<file path="config.mk">
export PLATFORM = asap7
export DESIGN_NAME = phy_rx_lanes
export DESIGN_NICKNAME = d
export VERILOG_FILES = /design/src/rtl/phy_rx_lanes.sv
export SDC_FILE = /design/constraint.sdc
export NUM_CORES = 1
export LEC_CHECK = 0
export BUFFER_PORTS_ARGS = -buffer_cell BUFx4_ASAP7_75t_R
export CAP_MARGIN = 20
export CORE_MARGIN = 2.5
export CORE_UTILIZATION = 28
export CORNER = TC
export DETAILED_ROUTE_END_ITERATION = 8
export PLACE_DENSITY = 0.45
export REMOVE_ABC_BUFFERS = 1
export SETUP_SLACK_MARGIN = 2.0
export SLEW_MARGIN = 20
export SYNTH_ARGS = -nofsm -noshare
export SYNTH_HDL_FRONTEND = slang
export SYNTH_SLANG_ARGS = --single-unit
</file>
<file path="constraint.sdc">
# times in ps, capacitances in fF
create_clock -name clk_32f -period 420 [get_ports clk_32f]
set_input_delay 21 -clock clk_32f [delete_from_list [all_inputs] [get_ports clk_32f]]
set_output_delay 21 -clock clk_32f [all_outputs]
set_load 1 [all_outputs]
</file>
<file path="src/rtl/phy_rx_lanes.sv">
// phy_rx_lanes: serial word aligner and lane deserializer.
// Define PHY_RX_IDLE_OUT_EN to drive idle_out as the registered "not locked" flag.
module phy_rx_lanes #(
   parameter int               WIDTH      = 8,
   parameter int               LANES      = 4,
   parameter logic [WIDTH-1:0] SYNC_WORD  = WIDTH'(8'hBC),
   parameter logic [WIDTH-1:0] IDLE_WORD  = WIDTH'(8'h7C),
   parameter int               SYNC_COUNT = 4
) (
   input  logic                   clk_32f,
   input  logic                   rst,
   input  logic                   data_in,
   output logic [LANES*WIDTH-1:0] out_data,
   output logic [LANES-1:0]       out_valid,
   output logic                   frame_strobe,
   output logic                   active,
   output logic                   idle_out
);
   localparam int BW = $clog2(WIDTH);
   localparam int SW = LANES > 1 ? $clog2(LANES) : 1;
   typedef enum logic [1:0] {SEARCH, SYNC, ACTIVE} state_t;
   state_t                 r_state;
   logic [WIDTH-1:0]       r_sr, w_word;
   logic [BW-1:0]          r_bit;
   logic [3:0]             r_sync;
   logic [SW-1:0]          r_slot;
   logic [LANES*WIDTH-1:0] r_stage, w_stage;
   logic [LANES-1:0]       r_stv, w_stv;
   logic                   w_bnd, w_fill, w_last;
   assign w_word = {r_sr[WIDTH-2:0], data_in};
   assign w_bnd  = r_bit == BW'(WIDTH-1);
   assign w_fill = r_state == ACTIVE && w_bnd && w_word != SYNC_WORD;
   assign w_last = r_slot == SW'(LANES-1);
   // staging with the word completing this cycle merged in, so a full frame loads in one edge
   always_comb begin
      w_stage = r_stage;
      w_stv   = r_stv;
      if (w_fill) begin
         w_stage[r_slot*WIDTH +: WIDTH] = w_word == IDLE_WORD ? '0 : w_word;
         w_stv[r_slot]                  = w_word != IDLE_WORD;
      end
   end
   always_ff @(posedge clk_32f) begin
      if (rst) begin
         r_state      <= SEARCH;
         r_sr         <= '0;
         r_bit        <= '0;
         r_sync       <= '0;
         r_slot       <= '0;
         r_stage      <= '0;
         r_stv        <= '0;
         out_data     <= '0;
         out_valid    <= '0;
         frame_strobe <= 1'b0;
         active       <= 1'b0;
      end else begin
         r_sr         <= w_word;
         r_bit        <= (r_state == SEARCH || w_bnd) ? '0 : r_bit + 1'b1;
         frame_strobe <= 1'b0;
         active       <= r_state == ACTIVE;
         case (r_state)
            SEARCH: if (w_word == SYNC_WORD) begin
               r_sync  <= 4'd1;
               r_state <= SYNC_COUNT == 1 ? ACTIVE : SYNC;
               r_slot  <= '0;
               r_stage <= '0;
               r_stv   <= '0;
            end
            SYNC: if (w_bnd) begin
               if (w_word == SYNC_WORD) begin
                  r_sync <= r_sync + 1'b1;
                  if (r_sync + 1'b1 == 4'(SYNC_COUNT)) r_state <= ACTIVE;
               end else begin
                  r_sync  <= '0;
                  r_state <= SEARCH;
               end
            end
            default: if (w_fill) begin
               r_stage <= w_stage;
               r_stv   <= w_stv;
               r_slot  <= w_last ? '0 : r_slot + 1'b1;
               if (w_last) begin
                  out_data     <= w_stage;
                  out_valid    <= w_stv;
                  frame_strobe <= 1'b1;
               end
            end
         endcase
      end
   end
`ifdef PHY_RX_IDLE_OUT_EN
   always_ff @(posedge clk_32f) idle_out <= rst || r_state != ACTIVE;
`else
   always_ff @(posedge clk_32f) idle_out <= rst;
`endif
endmodule

</file>
Word level (Yosys, flattened, before mapping). Index checks and enable logic that the tools add are counted.

Output and inout port bits: 39. Word-level logic and storage cells: 74. Bits of input ports: 3. Flip-flop bits (word level): 93.

$lt $le $gt $ge: 2. Eq/ne operators: 12. Bitwise logic cells: 3. Multiplexer cells: 25. Reduce and logical (&&, ||, !) cells: 14. Shift operators: 2. Add/subtract/negate cells: 4.

Operators with widths (count): $mux W32 (2); $pmux W32 S2 (1); $neg A5 Y34 (1); $shift A8 B34 Y32 const A (1); $shiftx A8 B34 Y32 (1); $bwmux W32 (1); $mux W4 (5); $pmux W4 S2 (2); $mux W2 (7); $reduce_and A3 Y1 (3); $eq A8 B7 Y1 const B (1); $eq A8 B8 Y1 const B (1); $mux W8 (1); $ne A8 B7 Y1 const B (1); $ne A8 B8 Y1 const B (1); $pmux W2 S2 (2); $add A4 B1 Y4 const B (1); $bwmux W4 (1); $eq A2 B2 Y1 const B (2); $eq A4 B3 Y1 const B (1); $reduce_and A4 Y1 (1); $reduce_bool A2 Y1 (2); $reduce_or A2 Y1 (2); $reduce_or A4 Y1 (1); 15 further kinds (20).

Logic depth before layout (Yosys ltp). Gate-level depths: netlist of run 1.

Word-level depth: 7. Depth in mapped cells: 8. Depth with buffers taken out: 5.

Worst setup path after synthesis of run 1. No wires, ideal clock.

Kind: register to register. Start point: reg r_sr[2]. End point: reg r_sync[1]. Library setup time: 21.0 ps. Required time: 399.0 ps. Cell stages (with the launch flop): 7. Period minus slack after synthesis: 288.9 ps. Buffers on the path: 1. Data arrival time: 267.9 ps. Setup slack: 131.1 ps. Cells stage by stage: DFFHQNx1 OR2x2 OR3x1 OA33x2 BUFx2 OR5x1 OAI21x1.

Cells in the longest elaborated chain, start to end: 4. Elaborated cells between the ends (all ways): 6. Classes of those cells: 2 x eq/ne; 3 x mux; 1 x reduce/logical.

Ends and longest elaborated chain: start, declared (RTL line 23) `logic [WIDTH-1:0] r_sr, w_word;`; start signal, assigned (RTL line 57) `r_sr <= w_word;`; $eq A8 B8 Y1 (*) (RTL line 62, 70); $mux W4 (RTL line 70) `if (w_word == SYNC_WORD) begin`; $mux W4 (RTL line 69) `SYNC: if (w_bnd) begin`; $pmux W4 S2 (RTL line 61) `case (r_state)`; end signal, assigned (RTL line 71) `r_sync <= r_sync + 1'b1;`; end, declared (RTL line 25) `logic [3:0] r_sync;`.

Every way passes the cells marked *; elsewhere a longest branch is shown, timed or not. The select of a mux whose other input is x is not followed. A chain may end at the register's enable or synchronous reset.

Worst setup path after layout of run 1.
Start point: reg r_bit[0]. End point: reg r_stage[19].

Cells in the longest elaborated chain, start to end: 5.

Ends and longest elaborated chain: start, declared (RTL line 24) `logic [BW-1:0] r_bit;`; start signal, assigned (RTL line 58) `r_bit <= (r_state == SEARCH || w_bnd) ? '0 : r_bit + 1'b1;`; $eq A3 B3 Y1 (RTL line 31) `assign w_bnd = r_bit == BW'(WIDTH-1);`; $logic_and A1 B1 Y1 (2 in a row) (RTL line 32) `assign w_fill = r_state == ACTIVE && w_bnd && w_word != SYNC_WORD;`; $reduce_bool A2 Y1 (no source line); $reduce_and A3 Y1 (no source line); end signal, assigned (RTL line 79) `r_stage <= w_stage;`; end, declared (RTL line 27) `logic [LANES*WIDTH-1:0] r_stage, w_stage;`.

No other way between the ends.

==> impl_metrics.ini, run 1 <==
[status]
status = finished, final reports clean

[worst_setup_path]
cpMaxStageDelayCell = DFFHQNx1
cp-end-kind = register
path_max_fanout = 21
worstPathArrival_ps = 383
worstSetupStartpointType = register
max_stage_delay_ps = 70
critPathTopFamily = simple AND/OR/NAND/NOR gates
cp_common_cell = OR3x1
crit_type = reg -> reg
cp.buffers_inverters = 0
crit_chain = OR3x1 -> OR3x1 -> AO21x2 -> NAND3x2 -> OAI22x1
cp.required_ps = 478

[synthesis]
synth_seq_area_share_pct = 44.1
synth.area.top_cells = DFFHQNx1, OA211x2, NAND2x1, INVx1, AO21x1
ys.warnings.count = 1
synth_top_flop_cell = DFFHQNx1
async_reset_ff_share_pct = 0
synth_area_um2 = 55.6
synth_top_area_share_pct = 44.1
synth_cell_types = 31
synthTopCellsByCount = DFFHQNx1, INVx1, NAND2x1, OA211x2, AO21x1
syn-instance-count = 423
synthMostInstantiatedCell = DFFHQNx1
synth_top_cell_by_area = DFFHQNx1
syn_area_per_cell_um2 = 0.131
ys_ff_latch = 84

[global_routing]
grt_overflow_total = 0
grt_pass1_vias = 3413
grt_pass1_wl_um = 1850
track_usage_pct = 4.02
grt_max_degree = 36

[drt]
first_pass_iters = 4
viasPerCell = 6.74
drcViolationCount = 0
drt_iter0_drc = 90
postRouteAntennaNets = 0
drt_wl_total_um = 1190
vias = 3750
routedWlPerCell_um = 2.14

[timing]
finClkSkew_ps = 4.71
setup_violations = 0
rsz0062_at_grt = false
maxSlewViolCount = 0
min_period_over_period_pct = 77.4
fin_ws_ps = 95.0
finalSetupTns_ps = 0
relSlewSlack_pct = 66.0
period_needed_ps = 325
hold_violations = 0
tightest_slew_ps = 109
clock.fmax_mhz = 3080

[clock_tree]
clock_sinks = 84
clock_tree.buffer_depth = 2
cts_buffers = 9
cts_root_buf = BUFx4
h-tree-depth = 3
insertion_delay_ps = 65
cts_setup_buffers = 0
cts_tree = done
clk_pin_slew_ps = 25

[floorplanning]
coreArea_um2 = 193
die_area_um2 = 364
std_cell_rows = 51
start_util_pct = 28.7
die_y_um = 19.1
fp.dieW_um = 19.1
io_pins = 42

[final_layout]
diodes = 0
drive_gt1_share_pct = 30.6
fin_cells = 556
final_core_util_pct = 32.5
area_growth_pct = 13.0
fillers = 912
multi_input_area_um2 = 25.5
nets = 453
regArea_um2 = 24.5

[placed_design]
dp_slack_ps = 100
post-place-cells = 540
gp_congestion = 0.519
port_buffers = 41
dp_hpwl_um = 842

[power]
power_mw = 0.431
p_seq_share_pct = 54.9
p_int_mw = 0.341
p_per_area_nw_per_um2 = 6860
switching_share_pct = 20.7
ir_worst_vdd_uv = 1890
p_clk_share_pct = 42.8
comb_power_share_pct = 2.3
p_leak_nw = 63.4
power.switching_mw = 0.0893

[flow_run]
drv_cap = 0

[min_path]
hold_class = in -> reg
[logic make-up (layout without fill, tap and decap cells)]
family	Yosys count	count (layout)	synth area share (%)
xor+xnor	1	1	0.289
flops	84	84	44.1
simple gates	123	123	20.6
compound gates	119	119	24.9
buf+inv	96	127	10.1
[per-stage QoR]
step / hold slack [ps] / area (µm²)
after floorplan: 10.4 / 52.8
after global placement: 52.7 / 60.5
after detailed placement: 52.7 / 60.5
after CTS: 3.71 / 62.8
after global routing: 3.38 / 62.8
final: 6.20 / 62.8
[flip-flops by register name, summed over array words and instances, names as in the netlist, 2 cells and up]
signal     cells
r_slot         2
r_state        2
r_sr           7
r_stv          3
r_bit          3
out_valid      4
out_data      32
r_sync         4
r_stage       24
[layer usage]
| layer | routed length [µm] | part of all wire (%) | vias up | track usage [%] |
|---|---|---|---|---|
| M7 | 0 | 0 | - | 0 |
| M6 | 0 | 0 | 0 | 0 |
| M5 | 32 | 2.7 | 0 | 1.28 |
| M4 | 82 | 6.9 | 34 | 1.72 |
| M3 | 535 | 45 | 138 | 7.23 |
| M2 | 541 | 45 | 2066 | 9.41 |
| M1 | - | - | 1512 | - |
[layout by cell type, fill, tap and decap left out]
cell / n
OA21x2: 2
AO32x1: 8
AND5x1: 1
AND3x1: 16
BUFx3: 4
OA33x2: 14
BUFx10: 1
BUFx4: 50
OA211x2: 29
OAI22x1: 3
NOR2x1: 10
AND4x1: 9
AO211x2: 2
NOR3x1: 2
OR3x1: 15
INVx1: 65
BUFx4f: 1
BUFx24: 2
AO22x1: 1
OR4x1: 4
AO21x2: 1
NAND3x2: 1
NAND2x1: 35
AOI21x1: 17
DFFHQNx1: 84
BUFx6f: 1
BUFx2: 2
OR5x1: 3
OR2x2: 8
AND2x2: 18
OAI21x1: 17
INVx3: 1
AO21x1: 25
AND2x4: 1
XOR2x2: 1
[power by group through the flow]
stage          logic (mW)  clock network, mW  registers (mW)
2_1_floorplan     0.00528                  0           0.246
3_3_place_gp      0.00998                  0           0.247
3_5_place_dp      0.00992                  0           0.247
4_1_cts            0.0101              0.189           0.236
5_1_grt            0.0106              0.197           0.236
6_report          0.00992              0.185           0.236
[final timing paths]
check / start / endpoint / slack, ps / cells after the start
hold / removal: rst / idle_out / 6 / 2
setup / recovery: r_bit[0] / r_stage[19] / 95 / 5
hold reg to reg: r_stage[2] / out_data[2] / 51 / 1
setup reg to reg: r_bit[0] / r_stage[19] / 95 / 5
[what timing repair did]
action                                 CTS  global route
resized for setup                        0             0
hold buffers                             1             0
endpoints found under the hold margin    2             0
[final cells by class]
class,instances,area share [%]
Multi-Input combinational cell,243,40.6
Sequential cell,84,39.0
Timing Repair Buffer,47,7.57
Tap cell,102,4.74
Inverter,65,4.53
Clock buffer,14,3.48
Clock inverter,1,0.116
No activity file was read; power rests on OpenSTA's default activity.
==> inputs of run 2 (changes only) <==
clock period = 310 ps   (was 420 ps; I/O delays follow)
==> impl_metrics.ini, run 2 (same netlist as run 1, synthesis figures left out) <==
[placed_design]
gp_congestion = 0.540
dp_slack_ps = 11.8
port_buffers = 41
dp_hpwl_um = 882

[final_layout]
drive_gt1_share_pct = 34.3
top_register = out_data
area_growth_pct = 17.4
largest_reg_flops = 32
final_cell_mix = DFFHQNx1, INVx1, BUFx4
final_common_cell = DFFHQNx1
diodes = 0
nets = 476
top_regs = out_data: 32 flops, r_stage: 24 flops, r_sr: 7 flops

[global_routing]
grt_pass1_vias = 3472
grt_pass1_wl_um = 1920
track_usage_pct = 4.20
grt_overflow_total = 0
grt_max_degree = 28

[timing]
finClkSkew_ps = 6.64
hold_violations = 0
rsz0062_at_grt = false
min_period_over_period_pct = 96.5
relSlewSlack_pct = 70.5
clock.fmax_mhz = 3340
setup_violations = 0
period_needed_ps = 299
maxSlewViolCount = 0
tightest_slew_ps = 94.3
fin_worst_hold_slack_ps = 5.01
fin_ws_ps = 10.9

[worst_setup_path]
crit_type = reg -> reg
cp.required_ps = 371
cp-end-kind = register
worstPathArrival_ps = 360
worstSetupStartpointType = register
path_max_fanout = 16

[floorplanning]
std_cell_rows = 51
io_pins = 42
start_util_pct = 28.7
coreArea_um2 = 193
fp.dieW_um = 19.1
die_y_um = 19.1
die_area_um2 = 364

[clock_tree]
cts_tree = done
insertion_delay_ps = 69
cts_root_buf = BUFx4
h-tree-depth = 3
clock_tree.buffer_depth = 2
clock_sinks = 84
cts_buffers = 9
clk_pin_slew_ps = 31

[drt]
drt_iter0_drc = 69
first_pass_iters = 3
drt_wl_total_um = 1250
drcViolationCount = 0
vias = 3842
postRouteAntennaNets = 0
routedWlPerCell_um = 2.16
viasPerCell = 6.62

[min_path]
hold_class = in -> reg

[status]
status = finished, final reports clean

[power]
p_leak_nw = 68.2
p_per_area_nw_per_um2 = 9450
ir_worst_vdd_uv = 2570

[flow_run]
drv_cap = 0
## run 2: cell types whose count changed in the layout (fill, tap and decap cells not counted), sizes merged
cell and change:
BUF +21, INV +3
## run 2: final timing paths
check        cells past startpoint      endpoint  slack (ps)       start
min                              4  out_data[16]           5         rst
max reg2reg                      6   r_stage[18]          11     r_sr[2]
min reg2reg                      1   out_data[2]          49  r_stage[2]
max                              6   r_stage[18]          11     r_sr[2]
## run 2: area by class of cell
cell class              count  area [µm²]
clock buffers              12        2.23
clock inverters             4       0.365
fillers                   945         128
inverters                  65        2.84
multi-input cells         243        25.5
flip-flops and latches     84        24.5
well taps                 102        2.97
repair buffers             70        6.85
## run 2: repair_timing
| item | in CTS | in global routing |
|---|---|---|
| setup buffers | 0 | 5 |
| hold buffers | 5 | 0 |
| endpoints found under the hold margin | 17 | 0 |
| endpoints found under the setup margin | 0 | 24 |
| gates resized for setup | 0 | 2 |
## run 2: report_power, final
| group | switching [mW] | internal [mW] |
|---|---|---|
| Clock | 0.125 | 0.155 |
| Combinational | 0.0110 | 0.00587 |
| Sequential | 0.000662 | 0.319 |
## run 2: worst max-delay path, stage by stage (launching register included)
cell      delay [ps]
DFFHQNx1          72
OR2x2             34
OR3x1             42
OR3x1             60
NAND3x2           33
BUFx6f            33
OAI22x1           16
## run 2: routing by layer
| layer | GRT usage [%] | wire, µm | vias up |
|---|---|---|---|
| M4 | 1.55 | 78 | 31 |
| M7 | 0 | 0 | - |
| M2 | 9.86 | 564 | 2125 |
| M6 | 0 | 0 | 0 |
| M1 | - | - | 1559 |
| M5 | 1.57 | 32 | 0 |
| M3 | 7.59 | 575 | 127 |
## run 2: per-stage QoR
stage / utilization (%) / setup TNS [ps] / total power [mW] / cells / cell area (µm²)
detailed placement: 31.9 / 0 / 0.349 / 554 / 61.8
global route: 33.8 / 0 / 0.633 / 580 / 65.3
floorplan: - / -307 / 0.341 / 392 / 52.8
global placement: 31.9 / 0 / 0.349 / 554 / 61.8
CTS: 33.5 / 0 / 0.622 / 575 / 64.7
finish: 33.8 / 0 / 0.617 / 580 / 65.3
==> inputs of run 3 (changes only) <==
CORE_ASPECT_RATIO = 0.7   (was not set)
CTS_BUF_LIST = BUFx8_ASAP7_75t_R BUFx16f_ASAP7_75t_R   (was not set)
HOLD_SLACK_MARGIN = 15.0   (was not set)
==> impl_metrics.ini, run 3 (same netlist as run 1, synthesis figures left out) <==
[status]
status = finished, final reports clean

[timing]
min_period_over_period_pct = 95.0
rsz0062_at_grt = false
fin_worst_hold_slack_ps = 24.2
tightest_slew_ps = 92.6
finClkSkew_ps = 2.98
maxSlewViolCount = 0
fin_ws_ps = 15.6
period_needed_ps = 294
hold_violations = 0
clock.fmax_mhz = 3400
setup_violations = 0
relSlewSlack_pct = 71.1
finalSetupTns_ps = 0

[placed_design]
port_buffers = 41
dp_slack_ps = 8.06
post-place-cells = 535
dp_hpwl_um = 906
dpl-instance-area_um2 = 61.1
gp_congestion = 0.546

[power]
p_per_area_nw_per_um2 = 9310
p_leak_nw = 66.8
ir_worst_vdd_uv = 2310
power_mw = 0.596

[drt]
drcViolationCount = 0
routedWlPerCell_um = 2.24
drt_iter0_drc = 175
first_pass_iters = 4
vias = 3873
drt_wl_total_um = 1250
postRouteAntennaNets = 0
viasPerCell = 6.95

[global_routing]
track_usage_pct = 4.12
grt_pass1_wl_um = 1910
grt_overflow_total = 0
grt_pass1_vias = 3420
grt_max_degree = 28

[worst_setup_path]
crit_type = reg -> reg
worstSetupStartpointType = register
path_max_fanout = 16
worstPathArrival_ps = 342
critPathTopFamily = simple AND/OR/NAND/NOR gates
cp_common_cell = OR3x1
crit_chain = OR2x2 -> OR3x1 -> OR3x1 -> NAND3x2 -> BUFx6f -> OAI22x1
max_stage_delay_ps = 71
cp.required_ps = 357
cpMaxStageDelayCell = DFFHQNx1
cp.buffers_inverters = 1
cp-end-kind = register

[final_layout]
top_register = out_data
top_regs = out_data: 32 flops, r_stage: 24 flops, r_sr: 7 flops
final_core_util_pct = 33.6
fin_cells = 557
area_growth_pct = 15.3
regArea_um2 = 24.5
fillers = 907
diodes = 0
fin_area_um2 = 64.1
final_common_cell = DFFHQNx1
nets = 471
multi_input_area_um2 = 25.5
final_cell_mix = DFFHQNx1, INVx1, BUFx4
largest_reg_flops = 32
drive_gt1_share_pct = 33.2

[clock_tree]
cts_tree = done
clk_pin_slew_ps = 17
insertion_delay_ps = 55
cts_root_buf = BUFx8
clock_tree.buffer_depth = 2
clock_sinks = 84
h-tree-depth = 3
cts_buffers = 9

[floorplanning]
start_util_pct = 29.2
io_pins = 42
fp.dieW_um = 21.8
die_y_um = 16.8
die_area_um2 = 367
coreArea_um2 = 190
std_cell_rows = 42

[min_path]
hold_class = in -> reg

[flow_run]
drv_cap = 0
==> run 3: layout make-up <==
type	count	share of cell area [%]
well taps	84	3.82
multi-input cells	243	39.8
clock inverters	4	0.364
clock buffers	12	3.50
flip-flops and latches	84	38.2
repair buffers	65	9.87
inverters	65	4.44
==> run 3: worst paths after layout <==
kind	endpoint	cells past startpoint	slack [ps]	startpoint
setup / recovery	r_stage[19]	6	16	r_sr[2]
hold reg to reg	out_data[16]	1	52	out_data[16]
hold / removal	r_sr[6]	3	24	rst
setup reg to reg	r_stage[19]	6	16	r_sr[2]
==> run 3: per-layer routing <==
metal	vias to the layer above	share of wire [%]	wire [µm]	track usage [%]
M1	1549	-	-	-
M2	2076	48	597	10.5
M3	208	41	512	6.67
M4	40	8.6	107	1.97
M5	0	2.6	32	1.01
M6	0	0	0	0
M7	-	0	0	0
==> run 3: repair_timing <==
item                       4_1_cts  5_1_grt
hold endpoints to repair        14        1
setup endpoints to repair        0       16
resized for setup                0        0
setup buffers                    0        1
hold buffers                     4        1
==> run 3: worst register-to-register path, stage by stage, from the launching register on <==
cell and delay (ps):
DFFHQNx1 71, OR2x2 35, OR3x1 41, OR3x1 58, NAND3x2 30, BUFx6f 30
OAI22x1 22
==> run 3: report_power, final <==
group          internal, mW  total [mW]  leakage (nW)  switching [mW]
logic               0.00501      0.0159          45.0          0.0109
registers             0.322       0.323          18.4        0.000779
clock network         0.145       0.258          3.34           0.112
total                 0.472       0.596          66.8           0.124
